--- config.mk ---
export PLATFORM = asap7
export DESIGN_NAME = camsub_stream_flat
export DESIGN_NICKNAME = d
export VERILOG_FILES = /design/src/rtl/camsub_stream_pkg.sv /design/src/rtl/camsub_stream_if.sv /design/src/rtl/camsub_bank.sv /design/src/rtl/camsub_stream.sv /design/src/flat_wrapper.sv
export SDC_FILE = /design/constraint.sdc
export NUM_CORES = 1
export LEC_CHECK = 0
export BUFFER_PORTS_ARGS = -buffer_cell BUFx2_ASAP7_75t_R
export CORE_MARGIN = 1.5
export CORE_UTILIZATION = 49
export CORNER = BC
export DETAILED_ROUTE_END_ITERATION = 6
export PLACE_DENSITY = 0.76
export SLEW_MARGIN = 0
export SYNTH_ARGS = -nofsm -noshare
export SYNTH_HDL_FRONTEND = slang
export SYNTH_SLANG_ARGS = --single-unit
--- constraint.sdc ---
# times in ps, capacitances in fF
create_clock -name clk -period 1090 [get_ports clk]
set_clock_uncertainty 5 [all_clocks]
set_input_delay 163.5 -clock clk [delete_from_list [all_inputs] [get_ports clk]]
set_output_delay 163.5 -clock clk [all_outputs]
set_load 3 [all_outputs]
--- src/rtl/camsub_stream_pkg.sv ---
// Shared definitions for the camsub_stream block: parameter defaults and the
// per-bank fill/full state used by the ping-pong row buffers.
package camsub_stream_pkg;

    localparam int unsigned DATA_W_DEF  = 8;
    localparam int unsigned ROW_LEN_DEF = 16;
    localparam int unsigned LUT_LEN_DEF = 64;
    localparam int unsigned SUB_OFS_DEF = 50;

    // A bank is either collecting a row or holding a closed row for draining.
    typedef enum logic {
        BANK_FILL = 1'b0,
        BANK_FULL = 1'b1
    } bank_state_e;

endpackage

--- src/rtl/camsub_stream_if.sv ---
// Stream bundle for camsub_stream.
//   input side : in_valid/in_ready/in_data/in_last
//   output side: out_valid/out_ready/out_mv/out_sub/out_sat/out_last
//   status     : len_err (row forced closed at ROW_LEN)
// slave = the block, master = the producer/consumer around it.
interface camsub_stream_if
    import camsub_stream_pkg::*;
#(
    parameter int unsigned DATA_W  = DATA_W_DEF,
    parameter int unsigned LUT_LEN = LUT_LEN_DEF
) ();

    logic                      in_valid;
    logic                      in_ready;
    logic signed [DATA_W-1:0]  in_data;
    logic                      in_last;
    logic                      out_valid;
    logic                      out_ready;
    logic [LUT_LEN-1:0]        out_mv;
    logic signed [DATA_W:0]    out_sub;
    logic                      out_sat;
    logic                      out_last;
    logic                      len_err;

    modport slave (
        input  in_valid, in_data, in_last, out_ready,
        output in_ready, out_valid, out_mv, out_sub, out_sat, out_last, len_err
    );

    modport master (
        output in_valid, in_data, in_last, out_ready,
        input  in_ready, out_valid, out_mv, out_sub, out_sat, out_last, len_err
    );

endinterface

--- src/rtl/camsub_bank.sv ---
// One row bank: element storage, row length, running signed max and full flag.
//   i_wr_en/i_wr_addr/i_wr_data : accepted element write
//   i_wr_close                  : this write closes the row
//   i_free                      : last element of the row left the block
//   i_rd_addr/o_rd_data         : drain read port
//   o_full/o_len/o_max          : bank status
module camsub_bank
    import camsub_stream_pkg::*;
#(
    parameter int unsigned DATA_W  = DATA_W_DEF,
    parameter int unsigned ROW_LEN = ROW_LEN_DEF
) (
    input  logic                            clk,
    input  logic                            reset,
    input  logic                            i_wr_en,
    input  logic [$clog2(ROW_LEN)-1:0]      i_wr_addr,
    input  logic signed [DATA_W-1:0]        i_wr_data,
    input  logic                            i_wr_close,
    input  logic                            i_free,
    input  logic [$clog2(ROW_LEN)-1:0]      i_rd_addr,
    output logic                            o_full,
    output logic [$clog2(ROW_LEN):0]        o_len,
    output logic signed [DATA_W-1:0]        o_max,
    output logic signed [DATA_W-1:0]        o_rd_data
);

    localparam int unsigned LW = $clog2(ROW_LEN) + 1;

    bank_state_e               r_state;
    bank_state_e               w_state_nxt;
    logic [LW-1:0]             r_len;
    logic signed [DATA_W-1:0]  r_max;
    logic signed [DATA_W-1:0]  r_mem [ROW_LEN];

    // Bank state register
    always_ff @(posedge clk or posedge reset) begin
        if (reset) r_state <= BANK_FILL;
        else       r_state <= w_state_nxt;
    end

    // Fill -> full on row close, full -> fill when the row has drained
    always_comb begin
        w_state_nxt = r_state;
        case (r_state)
            BANK_FILL: if (i_wr_en && i_wr_close) w_state_nxt = BANK_FULL;
            BANK_FULL: if (i_free)                w_state_nxt = BANK_FILL;
            default:                              w_state_nxt = BANK_FILL;
        endcase
    end

    // Running max seeded by the first element, not by zero; length latched on close
    always_ff @(posedge clk or posedge reset) begin
        if (reset) begin
            r_len <= '0;
            r_max <= '0;
        end else if (i_wr_en) begin
            if (i_wr_addr == '0 || i_wr_data > r_max) r_max <= i_wr_data;
            if (i_wr_close) r_len <= LW'(i_wr_addr) + LW'(1);
        end
    end

    // Element storage, contents need no reset
    always_ff @(posedge clk) begin
        if (i_wr_en) r_mem[i_wr_addr] <= i_wr_data;
    end

    assign o_full    = (r_state == BANK_FULL);
    assign o_len     = r_len;
    assign o_max     = r_max;
    assign o_rd_data = r_mem[i_rd_addr];

endmodule

--- src/rtl/camsub_stream.sv ---
// Streaming max-subtract stage for a CAM-based softmax: buffers each row in a
// ping-pong bank pair, tracks the row max, then replays every element as
// (xi - max) together with a one-hot LUT match vector.
//   clk, reset : clock, async active-high reset
//   s_if       : stream bundle (input elements in, match vectors out, len_err)
module camsub_stream
    import camsub_stream_pkg::*;
#(
    parameter int unsigned DATA_W  = DATA_W_DEF,
    parameter int unsigned ROW_LEN = ROW_LEN_DEF,
    parameter int unsigned LUT_LEN = LUT_LEN_DEF,
    parameter int unsigned SUB_OFS = SUB_OFS_DEF
) (
    input  logic           clk,
    input  logic           reset,
    camsub_stream_if.slave s_if
);

    localparam int unsigned AW = $clog2(ROW_LEN);
    localparam int unsigned LW = AW + 1;
    // Wide enough to hold both the most negative difference and SUB_OFS, signed
    localparam int unsigned IW = (DATA_W + 2 > $clog2(LUT_LEN) + 2) ? DATA_W + 2
                                                                     : $clog2(LUT_LEN) + 2;

    logic                      r_wr_bank;
    logic                      r_rd_bank;
    logic [AW-1:0]             r_wr_ptr;
    logic [AW-1:0]             r_rd_ptr;
    logic                      r_rd_done;
    logic                      r_len_err;
    logic                      r_out_valid;
    logic [LUT_LEN-1:0]        r_out_mv;
    logic signed [DATA_W:0]    r_out_sub;
    logic                      r_out_sat;
    logic                      r_out_last;

    logic                      w_full    [2];
    logic [LW-1:0]             w_len     [2];
    logic signed [DATA_W-1:0]  w_max     [2];
    logic signed [DATA_W-1:0]  w_rd_data [2];

    logic                      w_in_ready;
    logic                      w_in_fire;
    logic                      w_at_end;
    logic                      w_close;
    logic                      w_out_fire;
    logic                      w_load;
    logic                      w_last_elem;
    logic signed [DATA_W-1:0]  w_x;
    logic signed [DATA_W-1:0]  w_m;
    logic signed [DATA_W:0]    w_sub;
    logic signed [IW-1:0]      w_idx;
    logic                      w_sat;
    logic [LUT_LEN-1:0]        w_mv;

    for (genvar b = 0; b < 2; b++) begin : g_bank
        camsub_bank #(
            .DATA_W  (DATA_W),
            .ROW_LEN (ROW_LEN)
        ) u_bank (
            .clk        (clk),
            .reset      (reset),
            .i_wr_en    (w_in_fire && (r_wr_bank == 1'(b))),
            .i_wr_addr  (r_wr_ptr),
            .i_wr_data  (s_if.in_data),
            .i_wr_close (w_close),
            .i_free     (w_out_fire && r_out_last && (r_rd_bank == 1'(b))),
            .i_rd_addr  (r_rd_ptr),
            .o_full     (w_full[b]),
            .o_len      (w_len[b]),
            .o_max      (w_max[b]),
            .o_rd_data  (w_rd_data[b])
        );
    end

    // Handshake decode; in_ready depends only on registered bank state
    assign w_in_ready  = !w_full[r_wr_bank];
    assign w_in_fire   = s_if.in_valid && w_in_ready;
    assign w_at_end    = (r_wr_ptr == AW'(ROW_LEN - 1));
    assign w_close     = w_in_fire && (s_if.in_last || w_at_end);
    assign w_out_fire  = r_out_valid && s_if.out_ready;
    // r_rd_done stops re-reading past the row end while its last element waits
    assign w_load      = w_full[r_rd_bank] && !r_rd_done && (!r_out_valid || s_if.out_ready);
    assign w_last_elem = (LW'(r_rd_ptr) == w_len[r_rd_bank] - LW'(1));

    // Difference is computed one bit wider so it can never overflow
    always_comb begin
        w_x   = w_rd_data[r_rd_bank];
        w_m   = w_max[r_rd_bank];
        w_sub = {w_x[DATA_W-1], w_x} - {w_m[DATA_W-1], w_m};
        w_idx = IW'(w_sub) + IW'(SUB_OFS);
        w_sat = (w_idx < 0);
        w_mv  = w_sat ? LUT_LEN'(1) : (LUT_LEN'(1) << w_idx);
    end

    // Write side: pointer, bank select and forced-close pulse
    always_ff @(posedge clk or posedge reset) begin
        if (reset) begin
            r_wr_bank <= 1'b0;
            r_wr_ptr  <= '0;
            r_len_err <= 1'b0;
        end else begin
            r_len_err <= w_in_fire && w_at_end && !s_if.in_last;
            if (w_in_fire) begin
                if (w_close) begin
                    r_wr_ptr  <= '0;
                    r_wr_bank <= ~r_wr_bank;
                end else begin
                    r_wr_ptr  <= r_wr_ptr + AW'(1);
                end
            end
        end
    end

    // Read side: output registers, drain pointer and bank hand-back
    always_ff @(posedge clk or posedge reset) begin
        if (reset) begin
            r_rd_bank   <= 1'b0;
            r_rd_ptr    <= '0;
            r_rd_done   <= 1'b0;
            r_out_valid <= 1'b0;
            r_out_mv    <= '0;
            r_out_sub   <= '0;
            r_out_sat   <= 1'b0;
            r_out_last  <= 1'b0;
        end else begin
            if (w_load) begin
                r_out_valid <= 1'b1;
                r_out_mv    <= w_mv;
                r_out_sub   <= w_sub;
                r_out_sat   <= w_sat;
                r_out_last  <= w_last_elem;
                r_rd_ptr    <= r_rd_ptr + AW'(1);
                if (w_last_elem) r_rd_done <= 1'b1;
            end else if (w_out_fire) begin
                r_out_valid <= 1'b0;
            end
            if (w_out_fire && r_out_last) begin
                r_rd_bank <= ~r_rd_bank;
                r_rd_ptr  <= '0;
                r_rd_done <= 1'b0;
            end
        end
    end

    assign s_if.in_ready  = w_in_ready;
    assign s_if.out_valid = r_out_valid;
    assign s_if.out_mv    = r_out_mv;
    assign s_if.out_sub   = r_out_sub;
    assign s_if.out_sat   = r_out_sat;
    assign s_if.out_last  = r_out_last;
    assign s_if.len_err   = r_len_err;

endmodule

--- src/flat_wrapper.sv ---
// flat-port wrapper written by rule: the top's interface ports become plain ports
module camsub_stream_flat import camsub_stream_pkg::*;
#(
    parameter int unsigned DATA_W  = DATA_W_DEF,
    parameter int unsigned ROW_LEN = ROW_LEN_DEF,
    parameter int unsigned LUT_LEN = LUT_LEN_DEF,
    parameter int unsigned SUB_OFS = SUB_OFS_DEF
)
  (clk, reset, s_if_in_valid, s_if_in_data, s_if_in_last, s_if_out_ready, s_if_in_ready, s_if_out_valid, s_if_out_mv, s_if_out_sub, s_if_out_sat, s_if_out_last, s_if_len_err);
  camsub_stream_if #(.DATA_W(DATA_W), .LUT_LEN(LUT_LEN)) s_if_i ();
  input  logic clk;
  input  logic reset;
  input wire logic [$bits(s_if_i.in_valid)-1:0] s_if_in_valid;
  input wire logic [$bits(s_if_i.in_data)-1:0] s_if_in_data;
  input wire logic [$bits(s_if_i.in_last)-1:0] s_if_in_last;
  input wire logic [$bits(s_if_i.out_ready)-1:0] s_if_out_ready;
  output wire logic [$bits(s_if_i.in_ready)-1:0] s_if_in_ready;
  output wire logic [$bits(s_if_i.out_valid)-1:0] s_if_out_valid;
  output wire logic [$bits(s_if_i.out_mv)-1:0] s_if_out_mv;
  output wire logic [$bits(s_if_i.out_sub)-1:0] s_if_out_sub;
  output wire logic [$bits(s_if_i.out_sat)-1:0] s_if_out_sat;
  output wire logic [$bits(s_if_i.out_last)-1:0] s_if_out_last;
  output wire logic [$bits(s_if_i.len_err)-1:0] s_if_len_err;
  assign s_if_i.in_valid = s_if_in_valid;
  assign s_if_i.in_data = s_if_in_data;
  assign s_if_i.in_last = s_if_in_last;
  assign s_if_i.out_ready = s_if_out_ready;
  assign s_if_in_ready = s_if_i.in_ready;
  assign s_if_out_valid = s_if_i.out_valid;
  assign s_if_out_mv = s_if_i.out_mv;
  assign s_if_out_sub = s_if_i.out_sub;
  assign s_if_out_sat = s_if_i.out_sat;
  assign s_if_out_last = s_if_i.out_last;
  assign s_if_len_err = s_if_i.len_err;
  camsub_stream #(.DATA_W(DATA_W), .ROW_LEN(ROW_LEN), .LUT_LEN(LUT_LEN), .SUB_OFS(SUB_OFS)) u_core (.clk(clk), .reset(reset), .s_if(s_if_i));
endmodule
### After elaboration in Yosys (flattened, before gate mapping)

Memories as Yosys holds them, arrays and structs flattened.
Index checks and enable logic that the tools add are counted.

| cells by class | value |
|---|---|
| add/sub/neg operators | 6 |
| mux-type cells | 34 |
| magnitude comparators | 5 |
| bitwise logic cells | 6 |
| shift operators | 1 |
| reduce and logical (&&, ||, !) cells | 32 |
| equality and inequality tests | 2 |

Operators with widths:

| operator | count |
|---|---|
| 2-to-1 mux 64 bit | 1 |
| << shifter 1 x 10 -> 64 bit, first input constant | 1 |
| 2-to-1 mux 8 bit | 6 |
| 2-to-1 mux 1 bit | 19 |
| greater-than comparator 8 bit | 2 |
| 2-to-1 mux 5 bit | 3 |
| logical AND 1 bit | 14 |
| 2-to-1 mux 4 bit | 3 |
| AND reduction 2 bit | 6 |
| adder 9 x 7 -> 10 bit, second input constant | 1 |
| less-than comparator 10 x 1 -> 1 bit, second input constant | 1 |
| subtractor 8 x 8 -> 9 bit | 1 |
| adder 4 x 1 -> 4 bit, second input constant | 2 |
| nonzero test 2 bit | 3 |
| adder 4 x 1 -> 5 bit, second input constant | 1 |
| equality test 4 x 5 -> 1 bit | 1 |
| subtractor 5 x 1 -> 5 bit, second input constant | 1 |
| equality test 4 bit, second input constant | 1 |
| greater-or-equal comparator 2 bit, second input constant | 2 |
| zero test 1 bit | 4 |
| zero test 4 bit | 1 |
| logical OR 1 bit | 4 |
| inverter 1 bit | 4 |
| inverter 1 -> 2 bit | 2 |
| case mux 1 bit (2 select lines) | 2 |

| storage, ports and cells | value |
|---|---|
| memories kept | 2 |
| word-level logic and storage cells | 105 |
| flip-flop bits (word level) | 116 |
| RAM bits | 256 |
| output and inout port bits | 78 |
| bits of input ports | 13 |

Memories:

| name | words | width | rd ports | clocked after memory_dff | wr ports | line | source |
|---|---|---|---|---|---|---|---|
| u_core.g_bank[0].u_bank.r_mem | 16 | 8 | 1 | 0 | 1 | camsub_bank.sv:33 | `logic signed [DATA_W-1:0] r_mem [ROW_LEN];` |
| u_core.g_bank[1].u_bank.r_mem | 16 | 8 | 1 | 0 | 1 | camsub_bank.sv:33 |  |

### Depth between registers and ports, before layout

Gate-level depths: netlist (run 1).

| depth | value |
|---|---|
| word-level depth | 10 |
| gate-level depth with buffers | 21 |
| depth with buffers taken out | 17 |

### By module

Synthesis (run 1) repeated with hierarchy kept, for this count alone.

| second synthesis, totals | value |
|---|---|
| cell total of the unflattened synthesis | 2225 |
| area, all modules | 288.567 sq um |

By module, submodules not included:

| module | sequential area each (sq um) | cells an instance | times used | area an instance (sq um) |
|---|---|---|---|---|
| camsub_bank (u_core.g_bank[0].u_bank) | 42.632 | 862 | 1 | 110.123 |
| camsub_bank (u_core.g_bank[1].u_bank) | 42.632 | 826 | 1 | 104.626 |
| camsub_stream | 33.359 | 537 | 1 | 73.819 |

### Worst setup path after synthesis (run 1)

OpenSTA, ideal clock, no wires.

| timing path | value |
|---|---|
| kind | register -> register |
| start | register u_core.r_rd_ptr[0] |
| end | register u_core.r_out_mv[41] (netlist: u_core.s_if.out_mv[41]) |
| setup time | 15.7 ps |
| period minus slack after synthesis | 485.3 ps |
| arrival time | 464.7 ps |
| setup slack | 604.7 ps |
| data required time | 1069.3 ps |
| buffers on the path | 4 |
| cell stages (with the launch flop) | 22 |
| path through | DFFASRHQNx1 BUFx6f BUFx3 OR2x2 OA211x2 AO21x1 AOI221x1 OA21x2 AO32x1 MAJx2 AO21x1 AOI21x1 MAJx2 FAx1 INVx1 AND2x2 INVx1 OA22x2 AO32x1 BUFx6f BUFx12f OAI22x1 |

| on the way | value |
|---|---|
| cells in the longest elaborated chain, start to end | 8 |
| elaborated cells on any way between the ends | 10 |
| those cells by class | add/sub: 2; order compare: 1; shift: 1; mux: 4; memory: 2 |

Ends and longest elaborated chain:

| what | line | source |
|---|---|---|
| start, declared | camsub_stream.sv:28 | `logic [AW-1:0] r_rd_ptr;` |
| start signal, assigned | camsub_stream.sv:133 | `r_rd_ptr <= r_rd_ptr + AW'(1);` |
| memory read (16 x 8 bit) | n/a |  |
| 2-to-1 mux 8 bit (not written as such) (*) (3 in series) | camsub_stream.sv:88 | `w_x = w_rd_data[r_rd_bank];` |
| subtractor 8 x 8 -> 9 bit (*) | camsub_stream.sv:90 | `w_sub = {w_x[DATA_W-1], w_x} - {w_m[DATA_W-1], w_m};` |
| via u_core.w_sub[7] | camsub_stream.sv:51 | `logic signed [DATA_W:0] w_sub;` |
| adder 9 x 7 -> 10 bit (*) | camsub_stream.sv:91 | `w_idx = IW'(w_sub) + IW'(SUB_OFS);` |
| less-than comparator 10 x 1 -> 1 bit / << shifter 1 x 10 -> 64 bit (equally long branches) | camsub_stream.sv:92, camsub_stream.sv:93 |  |
| 2-to-1 mux 64 bit (*) | camsub_stream.sv:93 | `w_mv = w_sat ? LUT_LEN'(1) : (LUT_LEN'(1) << w_idx);` |
| end signal, assigned | camsub_stream.sv:129 | `r_out_mv <= w_mv;` |
| end, declared | camsub_stream.sv:32 | `logic [LUT_LEN-1:0] r_out_mv;` |

Mark *: on every way through the listed nets, which the timed path passes. The rest lies on a longest branch. The select of a mux whose other input is x is not followed.
A chain may end at the register's enable or synchronous reset.

### Final worst setup path (run 1)

| timing path | value |
|---|---|
| start | register u_core.r_rd_ptr[0] |
| end | register u_core.r_out_mv[33] (netlist: u_core.s_if.out_mv[33]) |

The elaborated chain is that of the path after synthesis.

==> impl_metrics.py, run 1 <==
metrics = {
    "run_status": {
        "status": "completed",
    },
    "worst_setup_path": {
        "start_kind": "register",
        "crit_path_end": "u_core.s_if.out_mv[33]",
        "end_kind": "register",
        "criticalPathCategory": "reg -> reg",
        "r2r-end": "u_core.s_if.out_mv[33]",
        "reg2regPathDepth": 12,
        "arrival_ps": 801,
        "cp.required_ps": 1137,
        "r2r_setup_slack_ps": 336,
        "r2r-start": "u_core.r_rd_ptr[0]",
        "cp_max_fo": 144,
        "crit_start": "u_core.r_rd_ptr[0]",
    },
    "die": {
        "die_height_um": 26.5,
        "ios": 91,
        "num_rows": 86,
        "die_area_um2": 704,
        "core_area_um2": 545,
        "start_util_pct": 49.8,
        "die_w_um": 26.5,
    },
    "timing": {
        "maxSlewHeadroom_pct": 9.63,
        "drv_slew": 0,
        "hold_slack_ps": 34.0,
        "min_period_ps": 754,
        "totalNegativeSetupSlack_ps": 0,
        "finalHoldViolCount": 0,
        "tightestPinTransition_ps": 289,
        "clock.fmax_mhz": 1330,
        "setup_slack_ps": 336,
        "setup-violations-final": 0,
        "rsz0062_at_grt": "false",
        "finalCritPeriodShare_pct": 69.2,
    },
    "drt": {
        "route.m3.wl_um": 2730,
        "ant_nets": 0,
        "dr.pass1.iters": 4,
        "wl_m4_um": 640,
        "wl_per_cell_um": 2.51,
        "drcViolationCount": 0,
        "num_vias": 18239,
        "first_iter_violations": 385,
        "wl_um": 5700,
        "wl_m2_um": 2210,
        "vias_per_cell": 8.03,
    },
    "logic_synthesis": {
        "syn_area_um2": 271,
        "ys_warn_count": 1,
        "ys.flop_type": "DFFHQNx1",
        "synthArstFlopShare_pct": 31.2,
        "synthTopCellsByCount": "344 x NAND2x1, 256 x DFFHQNx1, 241 x OA21x2",
        "synth.area.top_cells": "DFFHQNx1 28%, DFFASRHQNx1 16%, NAND2x1 11%",
        "synth-seq-cells": 372,
        "synthCells": 2026,
        "synth_top_area_cell": "DFFHQNx1",
        "avgSynthCellArea_um2": 0.134,
        "yosysMostFrequentCell": "NAND2x1",
        "synth-seq-area-share_pct": 43.7,
        "synth.distinct_cells": 44,
        "yosysTopAreaCellShare_pct": 27.5,
    },
    "run": {
        "maxCapViolCount": 0,
    },
    "clocking": {
        "cts_setup_buffers": 0,
        "clock_latency_ps": 73,
        "htreeDepth": 1,
        "cts_tree": "done",
        "path_clk_slew_ps": 16,
        "cts_resized": 0,
        "clock_sinks": 372,
        "root_buffer": "BUFx8",
        "cts_buffers": 20,
        "hold_buffers": 0,
        "clockBufferDepth": 3,
    },
    "cells_and_area": {
        "finalNonFillerCells": 2270,
        "area_growth_pct": 4.75,
        "num-nets-final": 2099,
        "drive_gt1_share_pct": 30.0,
        "diodes": 0,
    },
    "place": {
        "place_inst": 2234,
        "place_congestion": 0.598,
        "io_buffers": 90,
        "post-place-ws_ps": 368,
        "hpwlAfterDp_um": 3760,
    },
    "pwr": {
        "p_leak_nw": 174,
        "power_density_mw_per_mm2": 10100,
        "ir_drop_mv": 5.14,
    },
    "global_route": {
        "grt_pass1_wl_um": 8650,
        "grt_pass1_vias": 15729,
        "grt.overflow.total": 0,
        "grt.total_usage_pct": 9.36,
        "grt_start_max_net_pins": 145,
    },
    "worst_hold_path": {
        "hold_class": "reg -> reg",
        "hp-start": "u_core.s_if.out_mv[32]",
    },
}
logic make-up after synthesis:
family	Yosys count	synth area share [%]
AOI/OAI and AO/OA	606	24.3
adders and majority gates	20	1.02
buffers and inverters	338	7.81
and+or+nand+nor	668	21.9
DFF	372	43.7
xor gates and xnor gates	21	1.24
other	1	0.0161
stage by stage:
step / cell area (µm²) / util [%] / power (mW)
after CTS: 284 / 52.1 / 2.86
after floorplan: 276 / - / 2.34
after global routing: 284 / 52.1 / 2.95
after detailed placement: 275 / 50.4 / 2.46
final: 284 / 52.1 / 2.87
after global placement: 275 / 50.4 / 2.44
how the worst min path moves through the flow:
| stage | end | slack [ps] | depth (start not counted) |
|---|---|---|---|
| final | u_core.s_if.out_mv[32] | 34 | 1 |
| after detailed placement | u_core.g_bank[1].u_bank.o_len[4] | 34 | 1 |
| after CTS | u_core.g_bank[1].u_bank.o_len[4] | 34 | 1 |
| after floorplan | u_core.g_bank[0].u_bank.o_len[4] | 32 | 1 |
| after global routing | u_core.g_bank[1].u_bank.o_len[4] | 35 | 1 |
| after global placement | u_core.g_bank[1].u_bank.o_len[4] | 33 | 1 |
placed cells by master, fill, tap and decap left out, types with 28 or more instances in the layout:
cell type	Yosys	final
DFFHQNx1	256	256
OAI22x1	36	36
AO21x1	150	150
NAND2x1	344	344
AND2x2	102	102
OR2x2	28	28
INVx1	158	158
TIEHIx1	1	116
AND3x1	46	46
BUFx2	151	92
DFFASRHQNx1	116	116
AO32x1	35	35
OR3x1	48	48
OA211x2	63	63
OA21x2	241	241
NOR2x1	67	67
state kept, by name, summed over array words and instances, names as in the netlist:
name	cells
u_core.r_rd_done	1
u_core.g_bank.u_bank.o_len	10
u_core.r_rd_bank	1
u_core.r_rd_ptr	4
u_core.g_bank.u_bank.r_mem	256
u_core.s_if.out_sub	9
u_core.g_bank.u_bank.o_full	2
u_core.r_wr_ptr	4
u_core.s_if.out_last	1
u_core.r_wr_bank	1
u_core.s_if.len_err	1
u_core.s_if.out_valid	1
u_core.s_if.out_mv	64
u_core.s_if.out_sat	1
u_core.g_bank.u_bank.o_max	16
power breakdown:
part	total, mW	switching (mW)	internal (mW)
Clock	0.417	0.188	0.230
Combinational	1.58	0.896	0.686
Sequential	0.875	0.133	0.742
critical path, stage by stage, from the launching register on:
cell and delay [ps]:
DFFASRHQNx1 40, BUFx3 32, BUFx6f 38, OA211x2 54, OR3x1 24, AO221x1 26
NAND2x1 17, FAx1 142, AND2x2 35, AOI221x1 36, OA22x2 34, AO32x1 115
OAI22x1 37
final cells by class:
cell class	count	area, µm²
fill	2609	261
multi-input combinational	1315	132
sequential	372	119
clock buffer	31	8.66
timing repair buffer	99	7.41
inverter	160	7.04
tie	116	5.07
tap	172	5.02
clock inverter	5	0.919
per-layer routing:
metal / part of all wire (%) / GRT usage (%)
M6: 0 / 0
M5: 2.1 / 1.35
M2: 39 / 23.7
M7: 0 / 0
M4: 11 / 1.90
M3: 48 / 18.6
Note: power is estimated with default switching activity, not from simulation.
==> run 2, diff against run 1 <==
==> constraint.sdc (replaced) <==
# times in ps, capacitances in fF
create_clock -name clk -period 704 [get_ports clk]
set_clock_uncertainty 5 [all_clocks]
set_input_delay 105.6 -clock clk [delete_from_list [all_inputs] [get_ports clk]]
set_output_delay 105.6 -clock clk [all_outputs]
set_load 3 [all_outputs]
==> impl_metrics.py, run 2 (same netlist as run 1, synthesis figures left out) <==
metrics = {
    "clocking": {
        "root_buffer": "BUFx8",
        "cts_resized": 0,
        "clock_latency_ps": 73,
        "clock_sinks": 372,
        "path_clk_slew_ps": 14,
        "cts_tree": "done",
        "clockBufferDepth": 3,
        "hold_buffers": 0,
        "cts_buffers": 20,
        "cts_setup_buffers": 0,
        "htreeDepth": 1,
    },
    "die": {
        "die_w_um": 26.5,
        "core_area_um2": 545,
        "num_rows": 86,
        "start_util_pct": 49.8,
        "die_height_um": 26.5,
        "ios": 91,
        "die_area_um2": 704,
    },
    "pwr": {
        "power_density_mw_per_mm2": 15500,
        "ir_drop_mv": 7.97,
        "p_leak_nw": 174,
    },
    "timing": {
        "hold_slack_ps": 33.0,
        "finalCritPeriodShare_pct": 87.1,
        "min_period_ps": 613,
        "clock.fmax_mhz": 1630,
        "finalHoldViolCount": 0,
        "totalNegativeSetupSlack_ps": 0,
        "drv_slew": 0,
        "tightestPinTransition_ps": 237,
        "maxSlewHeadroom_pct": 25.8,
        "rsz0062_at_grt": "false",
        "setup-violations-final": 0,
    },
    "worst_setup_path": {
        "arrival_ps": 659,
        "cp_max_fo": 56,
        "criticalPathCategory": "reg -> reg",
        "cp.required_ps": 750,
        "reg2regPathDepth": 13,
        "end_kind": "register",
        "start_kind": "register",
    },
    "run_status": {
        "status": "completed",
    },
    "drt": {
        "wl_m2_um": 2220,
        "wl_per_cell_um": 2.52,
        "route.m3.wl_um": 2800,
        "ant_nets": 0,
        "wl_um": 5760,
        "wl_m4_um": 645,
        "num_vias": 18280,
        "vias_per_cell": 8.01,
        "dr.pass1.iters": 4,
        "first_iter_violations": 459,
        "drcViolationCount": 0,
    },
    "cells_and_area": {
        "drive_gt1_share_pct": 30.4,
        "num-nets-final": 2112,
        "layout_commonest_cell": "NAND2x1",
        "diodes": 0,
        "area_growth_pct": 4.86,
        "mostFrequentLayoutCells": "344 x NAND2x1, 256 x DFFHQNx1, 241 x OA21x2",
        "regMostFlops": "u_core.g_bank.u_bank.r_mem",
        "largest_reg_flops": 256,
    },
    "run": {
        "maxCapViolCount": 0,
    },
    "worst_hold_path": {
        "hold_class": "reg -> reg",
        "hold_path_depth": 1,
    },
    "global_route": {
        "grt_pass1_wl_um": 8740,
        "grt_start_max_net_pins": 66,
        "grt_pass1_vias": 15950,
        "grt.total_usage_pct": 9.49,
        "grt.overflow.total": 0,
    },
    "place": {
        "place_congestion": 0.597,
        "io_buffers": 90,
        "hpwlAfterDp_um": 3850,
    },
}
## run 2: layout make-up
cell class	instances	area (µm²)
Tie cell	116	5.07
Fill cell	2697	261
Clock buffer	32	8.00
Inverter	160	7.04
Tap cell	172	5.02
Clock inverter	4	0.569
Sequential cell	372	119
Timing Repair Buffer	112	8.72
Multi-Input combinational cell	1315	132
## run 2: where the power goes
part | total, mW | internal [mW] | switching [mW]
Sequential | 1.35 | 1.15 | 0.200
Combinational | 2.46 | 1.07 | 1.39
Clock | 0.603 | 0.319 | 0.284
Total | 4.42 | 2.54 | 1.88
## run 2: worst max-delay path, cell delays in order, from the launching register on
cell         delay (ps)
DFFASRHQNx1          66
BUFx6f               29
AND2x2               40
AO21x1               18
AOI221x1             12
AO221x1              26
NAND2x1              12
FAx1                138
AND2x2               35
AOI221x1             36
OA22x2               34
AO32x1               23
BUFx3                40
OAI22x1              20
## run 2: path summary, 6_finish.rpt
| check | end | from | slack [ps] |
|---|---|---|---|
| max in group asynchronous | u_core.s_if.out_mv[22] | reset | 487 |
| worst max register to register | u_core.s_if.out_mv[36] | u_core.r_rd_ptr[0] | 91 |
| worst max-delay path | u_core.s_if.out_mv[36] | u_core.r_rd_ptr[0] | 91 |
| worst min-delay path | u_core.g_bank[0].u_bank.o_len[4] | u_core.g_bank[0].u_bank.o_len[4] | 33 |
| min in group asynchronous | u_core.r_rd_done | reset | 72 |
| worst min register to register | u_core.g_bank[0].u_bank.o_len[4] | u_core.g_bank[0].u_bank.o_len[4] | 33 |
## run 2: per-layer routing
metal	track usage (%)	up-vias	share of wire, %
M7	0	-	0
M6	0	0	0
M5	1.13	0	1.6
M4	1.89	66	11
M3	19.5	1196	49
M2	23.5	10218	39
M1	-	6800	-
## run 2: metrics by stage
| step | total power [mW] | instances | instance area, µm² | util [%] | worst slack, ps |
|---|---|---|---|---|---|
| after floorplan | 3.62 | 2141 | 276 | - | 219 |
| after global placement | 3.79 | 2247 | 276 | 50.6 | 114 |
| after detailed placement | 3.82 | 2247 | 276 | 50.6 | 107 |
| after CTS | 4.41 | 2283 | 285 | 52.2 | 99.1 |
| after global routing | 4.54 | 2283 | 285 | 52.2 | 74.7 |
| final | 4.42 | 2283 | 285 | 52.2 | 91.1 |
==> run 3, diff against run 2 <==
--- a/config.mk
+++ b/config.mk
@@ -6,11 +6,12 @@
 export NUM_CORES = 1
 export LEC_CHECK = 0
 export BUFFER_PORTS_ARGS = -buffer_cell BUFx2_ASAP7_75t_R
+export CAP_MARGIN = 40
 export CORE_MARGIN = 1.5
 export CORE_UTILIZATION = 49
 export CORNER = BC
 export DETAILED_ROUTE_END_ITERATION = 6
-export PLACE_DENSITY = 0.76
+export PLACE_DENSITY = 0.65
 export SLEW_MARGIN = 0
 export SYNTH_ARGS = -nofsm -noshare
 export SYNTH_HDL_FRONTEND = slang
==> impl_metrics.py, run 3 (same netlist as run 1, synthesis figures left out) <==
metrics = {
    "clocking": {
        "root_buffer": "BUFx8",
        "cts_buffers": 20,
        "hold_buffers": 0,
        "cts_tree": "done",
        "clock_latency_ps": 72,
        "clockBufferDepth": 3,
        "clock_sinks": 372,
        "htreeDepth": 1,
        "path_clk_slew_ps": 13,
    },
    "timing": {
        "rsz0062_at_grt": "false",
        "maxSlewHeadroom_pct": -10.4,
        "min_period_ps": 729,
        "totalNegativeSetupSlack_ps": -489,
        "finalCritPeriodShare_pct": 104,
        "setup_slack_ps": -25.5,
        "tightestPinTransition_ps": 353,
        "drv_slew": 42,
        "clock.fmax_mhz": 1370,
        "setup-violations-final": 22,
        "finalHoldViolCount": 0,
    },
    "global_route": {
        "grt.total_usage_pct": 10.1,
        "grt_start_max_net_pins": 181,
        "grt_pass1_wl_um": 9130,
        "grt.overflow.total": 0,
        "grt_pass1_vias": 15824,
    },
    "worst_setup_path": {
        "end_kind": "register",
        "cp_max_fo": 149,
        "path_cells": "BUFx24 > BUFx24 > AND2x2 > AO21x1 > AO22x1 > OR3x1 > OAI21x1 > AO32x1 > MAJx2 > AO21x1 > AOI21x1 > MAJx2 > FAx1 > BUFx3 > INVx1 > AND2x2 > INVx1 > OA22x2 > AO32x1 > BUFx6f > OAI22x1",
        "cp.required_ps": 753,
        "arrival_ps": 779,
        "crit_path_max_incr_delay_ps": 61,
        "criticalPathCategory": "reg -> reg",
        "critPathSlowestCell": "DFFASRHQNx1",
        "r2r-end": "u_core.s_if.out_mv[56]",
        "start_kind": "register",
        "reg2regPathDepth": 21,
        "r2r_setup_slack_ps": -25,
        "r2r-start": "u_core.r_rd_ptr[0]",
    },
    "worst_hold_path": {
        "worstHoldEndpoint": "u_core.g_bank[0].u_bank.o_len[4]",
        "hold_class": "reg -> reg",
        "hold_path_depth": 1,
        "hp-start": "u_core.g_bank[0].u_bank.o_len[4]",
    },
    "cells_and_area": {
        "num-nets-final": 2116,
        "fin_area_um2": 286,
        "drive_gt1_share_pct": 30.6,
        "largest_reg_flops": 256,
        "final_util_pct": 52.5,
        "layout_commonest_cell": "NAND2x1",
        "mostFrequentLayoutCells": "343 x NAND2x1, 256 x DFFHQNx1, 241 x OA21x2",
        "finalNonFillerCells": 2285,
        "diodes": 0,
        "area_growth_pct": 5.41,
        "regMostFlops": "u_core.g_bank.u_bank.r_mem",
    },
    "drt": {
        "num_vias": 18364,
        "route.m3.wl_um": 2970,
        "wl_per_cell_um": 2.68,
        "drcViolationCount": 0,
        "first_iter_violations": 334,
        "ant_nets": 0,
        "wl_m2_um": 2510,
        "wl_m4_um": 541,
        "dr.pass1.iters": 4,
        "wl_um": 6110,
        "vias_per_cell": 8.04,
    },
    "pwr": {
        "p_leak_nw": 176,
        "power_density_mw_per_mm2": 15700,
        "ir_drop_mv": 7.93,
    },
    "place": {
        "dpl_cell_area_um2": 277,
        "place_congestion": 0.598,
        "place_inst": 2249,
        "io_buffers": 90,
        "hpwlAfterDp_um": 4120,
    },
    "die": {
        "num_rows": 86,
        "die_area_um2": 704,
        "die_w_um": 26.5,
        "ios": 91,
        "core_area_um2": 545,
        "die_height_um": 26.5,
        "start_util_pct": 49.8,
    },
    "run_status": {
        "violations": "slew limit, setup timing",
        "status": "finished with violations",
    },
    "run": {
        "maxCapViolCount": 0,
    },
}
run 3: timing repair:
action,CTS,global route
hold endpoints to repair,0,0
setup buffers,0,1
gates resized for setup,0,3
endpoints found under the setup margin,0,22
run 3: cell type report:
cell class | instances | area (µm²)
clock inverter | 1 | 0.0729
tap | 172 | 5.02
timing repair buffer | 116 | 10.2
sequential | 372 | 119
multi-input combinational | 1315 | 132
inverter | 160 | 7.04
clock buffer | 33 | 8.35
tie | 116 | 5.07
fill | 2812 | 259
run 3: worst max-delay path by stage:
stage / from / end / depth (start not counted)
after floorplan: u_core.r_rd_ptr[0] / u_core.s_if.out_mv[41] / 21
after global placement: u_core.r_rd_ptr[0] / u_core.s_if.out_mv[49] / 19
after detailed placement: u_core.r_rd_ptr[0] / u_core.s_if.out_mv[58] / 19
after CTS: u_core.r_rd_ptr[0] / u_core.s_if.out_mv[48] / 19
final: u_core.r_rd_ptr[0] / u_core.s_if.out_mv[56] / 21
after global routing: u_core.r_rd_ptr[0] / u_core.s_if.out_mv[56] / 18
run 3: routing by layer:
| metal | GRT usage [%] | vias up | share of wire, % |
|---|---|---|---|
| M1 | - | 6806 | - |
| M2 | 25.3 | 10429 | 41 |
| M3 | 20.8 | 1043 | 49 |
| M4 | 1.85 | 82 | 8.8 |
| M5 | 1.09 | 2 | 1.4 |
| M6 | 0 | 2 | 0 |
| M7 | 0 | - | 0.016 |
run 3: worst max-delay path: cells and delay by family (launching register included):
family                   cells  cell delay (ps)
buffers and inverters        6              135
flip-flops                   1               61
adder cells (fa/ha/maj)      3               87
AND/OR/NAND/NOR              3              105
AO/OA/AOI/OAI                9              191
run 3: power by group:
part / leakage (nW) / internal (mW) / switching, mW
Sequential: 45.8 / 1.15 / 0.209
Clock: 8.22 / 0.330 / 0.275
Combinational: 122 / 1.11 / 1.42
run 3: through the flow:
step	power, mW	hold slack (ps)	setup WS (ps)
after floorplan	3.62	31.7	219
after global placement	3.83	32.9	98.2
after detailed placement	3.87	33.1	92.0
after CTS	4.46	33.3	89.0
after global routing	4.63	34.5	0.263
final	4.50	33.1	-25.5
